**config.mk**
```make
export PLATFORM = asap7
export DESIGN_NAME = fmul_pipe_flat
export DESIGN_NICKNAME = d
export VERILOG_FILES = /design/src/rtl/fmul_if.sv /design/src/rtl/fmul_pipe.sv /design/src/flat_wrapper.sv
export SDC_FILE = /design/constraint.sdc
export NUM_CORES = 2
export LEC_CHECK = 0
export ABC_CLOCK_PERIOD_IN_PS = 1260
export BUFFER_PORTS_ARGS = -buffer_cell BUFx2_ASAP7_75t_R
export CAP_MARGIN = 10
export CORE_ASPECT_RATIO = 1.5
export CORE_UTILIZATION = 40
export CORNER = BC
export CTS_BUF_LIST = BUFx4_ASAP7_75t_R
export DETAILED_ROUTE_END_ITERATION = 12
export PLACE_DENSITY = 0.6
export SLEW_MARGIN = 10
export SYNTH_ARGS = -nofsm -noshare
export SYNTH_HDL_FRONTEND = slang
export SYNTH_SLANG_ARGS = --single-unit
```
**constraint.sdc**
```tcl
# times in ps, capacitances in fF
create_clock -name clk -period 1260 [get_ports clk]
set_clock_uncertainty 20 [all_clocks]
set_input_delay 315 -clock clk [delete_from_list [all_inputs] [get_ports clk]]
set_output_delay 315 -clock clk [all_outputs]
set_load 0.5 [all_outputs]
```
**src/rtl/fmul_if.sv**
```systemverilog
// Operand/result handshake bundle for the pipelined floating-point multiplier.
// The master side issues operands and consumes results; the slave side is the multiplier.
interface fmul_if #(
  parameter int EXP_W = 8,
  parameter int MAN_W = 23
);
  localparam int W = 1 + EXP_W + MAN_W;

  logic         in_valid;
  logic         in_ready;
  logic [W-1:0] a;
  logic [W-1:0] b;
  logic         rm;
  logic         out_valid;
  logic         out_ready;
  logic [W-1:0] c;
  logic         ovf;
  logic         udf;

  modport master (
    output in_valid, a, b, rm, out_ready,
    input  in_ready, out_valid, c, ovf, udf
  );

  modport slave (
    input  in_valid, a, b, rm, out_ready,
    output in_ready, out_valid, c, ovf, udf
  );
endinterface

```
**src/rtl/fmul_pipe.sv**
```systemverilog
// Three-stage floating-point multiplier (unpack, multiply, normalise/round/pack)
// with a single global advance signal providing valid/ready back-pressure.
module fmul_pipe #(
  parameter int EXP_W = 8,
  parameter int MAN_W = 23
) (
  input  logic   clk,
  input  logic   rst_n,
  fmul_if.slave  io
);
  localparam int W    = 1 + EXP_W + MAN_W;
  localparam int EW2  = EXP_W + 2;
  localparam int PW   = 2 * MAN_W + 2;
  localparam int MW1  = MAN_W + 1;
  localparam int BIAS = (1 << (EXP_W - 1)) - 1;
  localparam logic signed [EW2-1:0] E_MAX  = EW2'((1 << EXP_W) - 1);
  localparam logic signed [EW2-1:0] E_ZERO = '0;

  logic adv;

  // Stage 1: unpacked operands
  logic                  s1_valid_q, s1_valid_d;
  logic                  s1_sign_q,  s1_sign_d;
  logic                  s1_zero_q,  s1_zero_d;
  logic                  s1_inf_q,   s1_inf_d;
  logic signed [EW2-1:0] s1_esum_q,  s1_esum_d;
  logic [MAN_W:0]        s1_siga_q,  s1_siga_d;
  logic [MAN_W:0]        s1_sigb_q,  s1_sigb_d;
  logic                  s1_rm_q,    s1_rm_d;

  // Stage 2: raw significand product
  logic                  s2_valid_q, s2_valid_d;
  logic                  s2_sign_q,  s2_sign_d;
  logic                  s2_zero_q,  s2_zero_d;
  logic                  s2_inf_q,   s2_inf_d;
  logic signed [EW2-1:0] s2_esum_q,  s2_esum_d;
  logic [PW-1:0]         s2_prod_q,  s2_prod_d;
  logic                  s2_rm_q,    s2_rm_d;

  // Stage 3: packed result
  logic                  out_valid_q, out_valid_d;
  logic [W-1:0]          c_q,         c_d;
  logic                  ovf_q,       ovf_d;
  logic                  udf_q,       udf_d;

  logic [EXP_W-1:0]      ea, eb;
  logic                  top;
  logic [MAN_W-1:0]      man;
  logic                  guard, sticky, round_up;
  logic [MAN_W:0]        man_r;
  logic signed [EW2-1:0] e_r;

  assign adv         = io.out_ready | ~out_valid_q;
  assign io.in_ready = adv;

  always_comb begin
    ea         = io.a[W-2 -: EXP_W];
    eb         = io.b[W-2 -: EXP_W];
    s1_valid_d = io.in_valid;
    s1_sign_d  = io.a[W-1] ^ io.b[W-1];
    s1_zero_d  = (ea == '0) | (eb == '0);
    s1_inf_d   = (&ea) | (&eb);
    s1_esum_d  = {2'b00, ea} + {2'b00, eb} - EW2'(BIAS);
    s1_siga_d  = {1'b1, io.a[MAN_W-1:0]};
    s1_sigb_d  = {1'b1, io.b[MAN_W-1:0]};
    s1_rm_d    = io.rm;
  end

  always_comb begin
    s2_valid_d = s1_valid_q;
    s2_sign_d  = s1_sign_q;
    s2_zero_d  = s1_zero_q;
    s2_inf_d   = s1_inf_q;
    s2_esum_d  = s1_esum_q;
    s2_prod_d  = PW'(s1_siga_q) * PW'(s1_sigb_q);
    s2_rm_d    = s1_rm_q;
  end

  // Product lies in [1,4); a set top bit means one extra exponent step.
  always_comb begin
    top      = s2_prod_q[PW-1];
    man      = top ? s2_prod_q[2*MAN_W:MAN_W+1] : s2_prod_q[2*MAN_W-1:MAN_W];
    guard    = top ? s2_prod_q[MAN_W]           : s2_prod_q[MAN_W-1];
    sticky   = top ? |s2_prod_q[MAN_W-1:0]      : |s2_prod_q[MAN_W-2:0];
    round_up = s2_rm_q & guard & (sticky | man[0]);
    man_r    = {1'b0, man} + MW1'(round_up);
    e_r      = s2_esum_q + EW2'(top) + EW2'(man_r[MAN_W]);

    out_valid_d = s2_valid_q;
    ovf_d       = 1'b0;
    udf_d       = 1'b0;
    c_d         = {s2_sign_q, e_r[EXP_W-1:0], man_r[MAN_W-1:0]};

    if (s2_zero_q) begin
      c_d = {s2_sign_q, {(W-1){1'b0}}};
    end else if (s2_inf_q) begin
      c_d = {s2_sign_q, {EXP_W{1'b1}}, {MAN_W{1'b0}}};
    end else if (e_r >= E_MAX) begin
      c_d   = {s2_sign_q, {EXP_W{1'b1}}, {MAN_W{1'b0}}};
      ovf_d = 1'b1;
    end else if (e_r <= E_ZERO) begin
      c_d   = {s2_sign_q, {(W-1){1'b0}}};
      udf_d = 1'b1;
    end
  end

  always_ff @(posedge clk or negedge rst_n) begin
    if (!rst_n) begin
      s1_valid_q  <= 1'b0;
      s1_sign_q   <= 1'b0;
      s1_zero_q   <= 1'b0;
      s1_inf_q    <= 1'b0;
      s1_esum_q   <= '0;
      s1_siga_q   <= '0;
      s1_sigb_q   <= '0;
      s1_rm_q     <= 1'b0;
      s2_valid_q  <= 1'b0;
      s2_sign_q   <= 1'b0;
      s2_zero_q   <= 1'b0;
      s2_inf_q    <= 1'b0;
      s2_esum_q   <= '0;
      s2_prod_q   <= '0;
      s2_rm_q     <= 1'b0;
      out_valid_q <= 1'b0;
      c_q         <= '0;
      ovf_q       <= 1'b0;
      udf_q       <= 1'b0;
    end else if (adv) begin
      s1_valid_q  <= s1_valid_d;
      s1_sign_q   <= s1_sign_d;
      s1_zero_q   <= s1_zero_d;
      s1_inf_q    <= s1_inf_d;
      s1_esum_q   <= s1_esum_d;
      s1_siga_q   <= s1_siga_d;
      s1_sigb_q   <= s1_sigb_d;
      s1_rm_q     <= s1_rm_d;
      s2_valid_q  <= s2_valid_d;
      s2_sign_q   <= s2_sign_d;
      s2_zero_q   <= s2_zero_d;
      s2_inf_q    <= s2_inf_d;
      s2_esum_q   <= s2_esum_d;
      s2_prod_q   <= s2_prod_d;
      s2_rm_q     <= s2_rm_d;
      out_valid_q <= out_valid_d;
      c_q         <= c_d;
      ovf_q       <= ovf_d;
      udf_q       <= udf_d;
    end
  end

  assign io.out_valid = out_valid_q;
  assign io.c         = c_q;
  assign io.ovf       = ovf_q;
  assign io.udf       = udf_q;
endmodule

```
**src/flat_wrapper.sv**
```systemverilog
// flat-port wrapper written by rule: the top's interface ports become plain ports
module fmul_pipe_flat 
#(
  parameter int EXP_W = 8,
  parameter int MAN_W = 23
)
  (clk, rst_n, io_in_valid, io_a, io_b, io_rm, io_out_ready, io_in_ready, io_out_valid, io_c, io_ovf, io_udf);
  fmul_if #(.EXP_W(EXP_W), .MAN_W(MAN_W)) io_i ();
  input  logic clk;
  input  logic rst_n;
  input wire logic [$bits(io_i.in_valid)-1:0] io_in_valid;
  input wire logic [$bits(io_i.a)-1:0] io_a;
  input wire logic [$bits(io_i.b)-1:0] io_b;
  input wire logic [$bits(io_i.rm)-1:0] io_rm;
  input wire logic [$bits(io_i.out_ready)-1:0] io_out_ready;
  output wire logic [$bits(io_i.in_ready)-1:0] io_in_ready;
  output wire logic [$bits(io_i.out_valid)-1:0] io_out_valid;
  output wire logic [$bits(io_i.c)-1:0] io_c;
  output wire logic [$bits(io_i.ovf)-1:0] io_ovf;
  output wire logic [$bits(io_i.udf)-1:0] io_udf;
  assign io_i.in_valid = io_in_valid;
  assign io_i.a = io_a;
  assign io_i.b = io_b;
  assign io_i.rm = io_rm;
  assign io_i.out_ready = io_out_ready;
  assign io_in_ready = io_i.in_ready;
  assign io_out_valid = io_i.out_valid;
  assign io_c = io_i.c;
  assign io_ovf = io_i.ovf;
  assign io_udf = io_i.udf;
  fmul_pipe #(.EXP_W(EXP_W), .MAN_W(MAN_W)) u_core (.clk(clk), .rst_n(rst_n), .io(io_i));
endmodule
```
==> summary.md <==
- completed — result of the run
- 4 — H-tree depth reported by CTS
- 0 — post-route ant nets
- 5195 — number of inserted filler cells in the final layout
- 104 — number of port buffers
- BUFx4_ASAP7_75t_R — clk root buf
- 65.8% — final clock period utilization by the worst path
- 6.38 — Vias per Instance
- 17 — number of buffers added by the clock tree synthesis step
- 160 — synthesis-stage register bit count
- 0 ps — aggregate negative setup slack
- 441 ps — setup slack at placement
- FAx1_ASAP7_75t_R — cell type with the largest total area after synthesis
- 0.114 um^2 — average cell area after synthesis
- DFFASRHQNx1_ASAP7_75t_R — most used flip-flop cell after synthesis
- reg2reg — Setup Crit Path Kind
- 0 — final hold violations
- 105 — IO Pins
- 0 — DRC violation count after routing
- 4036 — number of nets at the end of the flow
- no — RSZ-0062 raised after global routing
- 2 — clk buf depth
- u_core.s1_esum_q[3] — Hold Startpoint
- 1300 ps — Critical Path RT
- flip-flop — startpoint class of the critical path
- 0 — final number of max-transition violations
- 140 — standard-cell rows
- 5.20% — area growth from synthesis to final layout
- FAx1_ASAP7_75t_R (25%), DFFASRHQNx1_ASAP7_75t_R (16%), NOR2x1_ASAP7_75t_R (14%) — Synth area leaders
- 3362 — Gate Count Post-Synth
- u_core.s2_prod_q[39] — end of the worst register-to-register path
- 0 — count of maximum capacitance violations
- 255 ps — actual slew at the worst max-slew pin
- 8.75% — gr usage total
- 15.8% — register area share after synthesis
- 830 ps — final critical path time including I/O delays and setup
- 104 — largest net degree at the start of global routing
- 24647 — number of global-route vias before repair
- 67 ps — clock insertion delay at the later pin of the skew report
- u_core.s2_esum_q[3] — end point of the worst hold path
- 25 ps — clock transition at the register clock pins on the worst setup and hold paths after CTS
- 518 — number of DRC violations after detailed-routing iteration 0
- 40.2% — Initial Util
- 430 ps — worst setup slack after layout
- 0 — total setup violations reported at the end of the flow
- 0 — post-CTS setup buffer count
- 25.4% — proportion of netlist area held by the largest area contributor
- 40 — Synth cell types
- 40.0 um — die height
- reg2reg — worst min path class
- 24577 — via count
- 20.2% — relative slew slack
- 22.2% — ratio of cells with drive above 1 in the final layout
- 0 — post-CTS resize count
- 4 — number of iterations in the first detailed-routing pass
- 0 — total congestion overflow after global routing
- 1210 MHz — FMAX
- 1.95 um — detailed-route wire length per cell
- 25 — Max FO, Critical Path
- 430 ps — register-to-register setup slack
- 955 um^2 — Core ar.
- 0.584 — final weighted congestion of routability-driven global placement
- 384 um^2 — post-synthesis instance area
- flip-flop — crit path capture type
- 0.00109 mm^2 — DIE AREA
- 27.3 um — overall die width
- 0 — final antenna diode count
- 12400 um — first-pass GRT wire length
- built — TritonCTS clock tree
- 1 — Hold Path Cell Cnt
- 0 — number of buffers inserted by hold repair at cts
- u_core.s1_siga_q[3] — launch point of the worst reg-to-reg path
- 20 — worst reg2reg path depth
- 160 — clock sink total
- 7500 um — total detailed-routing wirelength
- 1 — count of warnings emitted by yosys
- 100% — async set or reset register ratio after synthesis
- 869 ps — arrival time at the worst endpoint
- 6010 um — half-perimeter wire length after placement
cells in the final DEF (no fill, tap or decap), types with 68 or more instances in the layout:
master	netlist	final
FAx1_ASAP7_75t_R	479	479
NOR2x1_ASAP7_75t_R	626	625
OR2x2_ASAP7_75t_R	119	119
XNOR2x2_ASAP7_75t_R	140	140
AO21x1_ASAP7_75t_R	139	139
AND2x2_ASAP7_75t_R	94	94
BUFx2_ASAP7_75t_R	192	103
DFFASRHQNx1_ASAP7_75t_R	160	160
TIEHIx1_ASAP7_75t_R	1	160
XOR2x2_ASAP7_75t_R	107	107
OR3x1_ASAP7_75t_R	68	68
INVx1_ASAP7_75t_R	870	869
cells in the mapped netlist (4+ instances only):
master / number
OA211x2_ASAP7_75t_R: 13
OAI22x1_ASAP7_75t_R: 9
AND4x1_ASAP7_75t_R: 15
OA21x2_ASAP7_75t_R: 61
OR5x1_ASAP7_75t_R: 7
AO22x1_ASAP7_75t_R: 8
BUFx2_ASAP7_75t_R: 192
MAJx2_ASAP7_75t_R: 41
OAI21x1_ASAP7_75t_R: 16
OR2x2_ASAP7_75t_R: 119
DFFASRHQNx1_ASAP7_75t_R: 160
AO21x1_ASAP7_75t_R: 139
NOR2x1_ASAP7_75t_R: 626
AND3x1_ASAP7_75t_R: 17
OR4x1_ASAP7_75t_R: 28
NAND2x1_ASAP7_75t_R: 56
AND5x1_ASAP7_75t_R: 7
OA22x2_ASAP7_75t_R: 7
OR3x1_ASAP7_75t_R: 68
XOR2x2_ASAP7_75t_R: 107
FAx1_ASAP7_75t_R: 479
INVx1_ASAP7_75t_R: 870
AO221x1_ASAP7_75t_R: 9
AO32x1_ASAP7_75t_R: 18
XNOR2x2_ASAP7_75t_R: 140
NAND3x1_ASAP7_75t_R: 4
OA31x2_ASAP7_75t_R: 12
AND2x2_ASAP7_75t_R: 94
AOI21x1_ASAP7_75t_R: 22
NOR3x1_ASAP7_75t_R: 6
state kept, by name (all words and copies together) (netlist names), 10 cells and up:
| register | flops |
|---|---|
| u_core.s1_esum_q | 10 |
| u_core.s1_sigb_q | 24 |
| u_core.s1_siga_q | 23 |
| u_core.s2_esum_q | 10 |
| u_core.io.c | 32 |
| u_core.s2_prod_q | 48 |
critical path, stage by stage (launching register included):
cell and delay [ps]:
DFFASRHQNx1_ASAP7_75t_R 139, NOR2x1_ASAP7_75t_R 39, XNOR2x2_ASAP7_75t_R 29, XNOR2x2_ASAP7_75t_R 27
FAx1_ASAP7_75t_R 87, OR3x1_ASAP7_75t_R 40, NOR2x1_ASAP7_75t_R 15, FAx1_ASAP7_75t_R 43
XNOR2x2_ASAP7_75t_R 33, FAx1_ASAP7_75t_R 58, INVx1_ASAP7_75t_R 20, FAx1_ASAP7_75t_R 25
MAJx2_ASAP7_75t_R 25, MAJx2_ASAP7_75t_R 23, OA222x2_ASAP7_75t_R 30, OA211x2_ASAP7_75t_R 31
OA31x2_ASAP7_75t_R 23, OA21x2_ASAP7_75t_R 20, OA221x2_ASAP7_75t_R 27, OR4x1_ASAP7_75t_R 27
OA211x2_ASAP7_75t_R 28
cell type report:
class,count,area (um^2),area share (%)
clock buffers,17,1.74,0.429
clock inverters,15,4.01,0.991
inverters,870,38.1,9.42
multi-input cells,2138,272,67.2
flip-flops and latches,160,60.7,15.0
well taps,351,10.2,2.53
tie cells,160,7.00,1.73
repair buffers,141,11.1,2.75
worst max-delay path by stage:
stage / startpoint / endpoint / cells past startpoint
floorplan: io_out_ready / io_in_ready / 5
global placement: io_out_ready / io_in_ready / 4
detailed placement: u_core.s1_sigb_q[0] / u_core.s2_prod_q[39] / 20
CTS: u_core.s1_sigb_q[2] / u_core.s2_prod_q[39] / 20
global route: u_core.s1_sigb_q[2] / u_core.s2_prod_q[39] / 23
finish: u_core.s1_siga_q[3] / u_core.s2_prod_q[39] / 20
per-stage QoR:
| stage | cell area, um^2 | cells | hold slack [ps] | util (%) |
|---|---|---|---|---|
| floorplan | 391 | 3521 | 15.6 | - |
| global placement | 398 | 3819 | 17.7 | 41.7 |
| detailed placement | 399 | 3820 | 17.3 | 41.7 |
| CTS | 404 | 3852 | 18.2 | 42.3 |
| global route | 404 | 3852 | 19.2 | 42.3 |
| finish | 404 | 3852 | 17.4 | 42.3 |
kinds of logic after synthesis:
kind of cell | count (synthesis) | share of synthesized area (%)
xor gates and xnor gates | 247 | 10.3
adders and majority gates | 520 | 26.8
other | 1 | 0.0114
and+or+nand+nor | 1048 | 24.3
buffers and inverters | 1063 | 13.6
DFF | 160 | 15.8
AOI/OAI and AO/OA | 323 | 9.19
per-layer routing:
metal	up-vias	part of all wire, %	global-route usage, %	wire [um]
M7	-	0	0	0
M3	963	55	19.4	4150
M4	81	7.8	1.67	584
M5	0	1.6	1.53	117
M1	8889	-	-	-
M2	14644	35	19.7	2650
M6	0	0	0	0
Power is not shown: default switching activity piles up to over one toggle a cycle in this logic, so the estimate is an artifact.
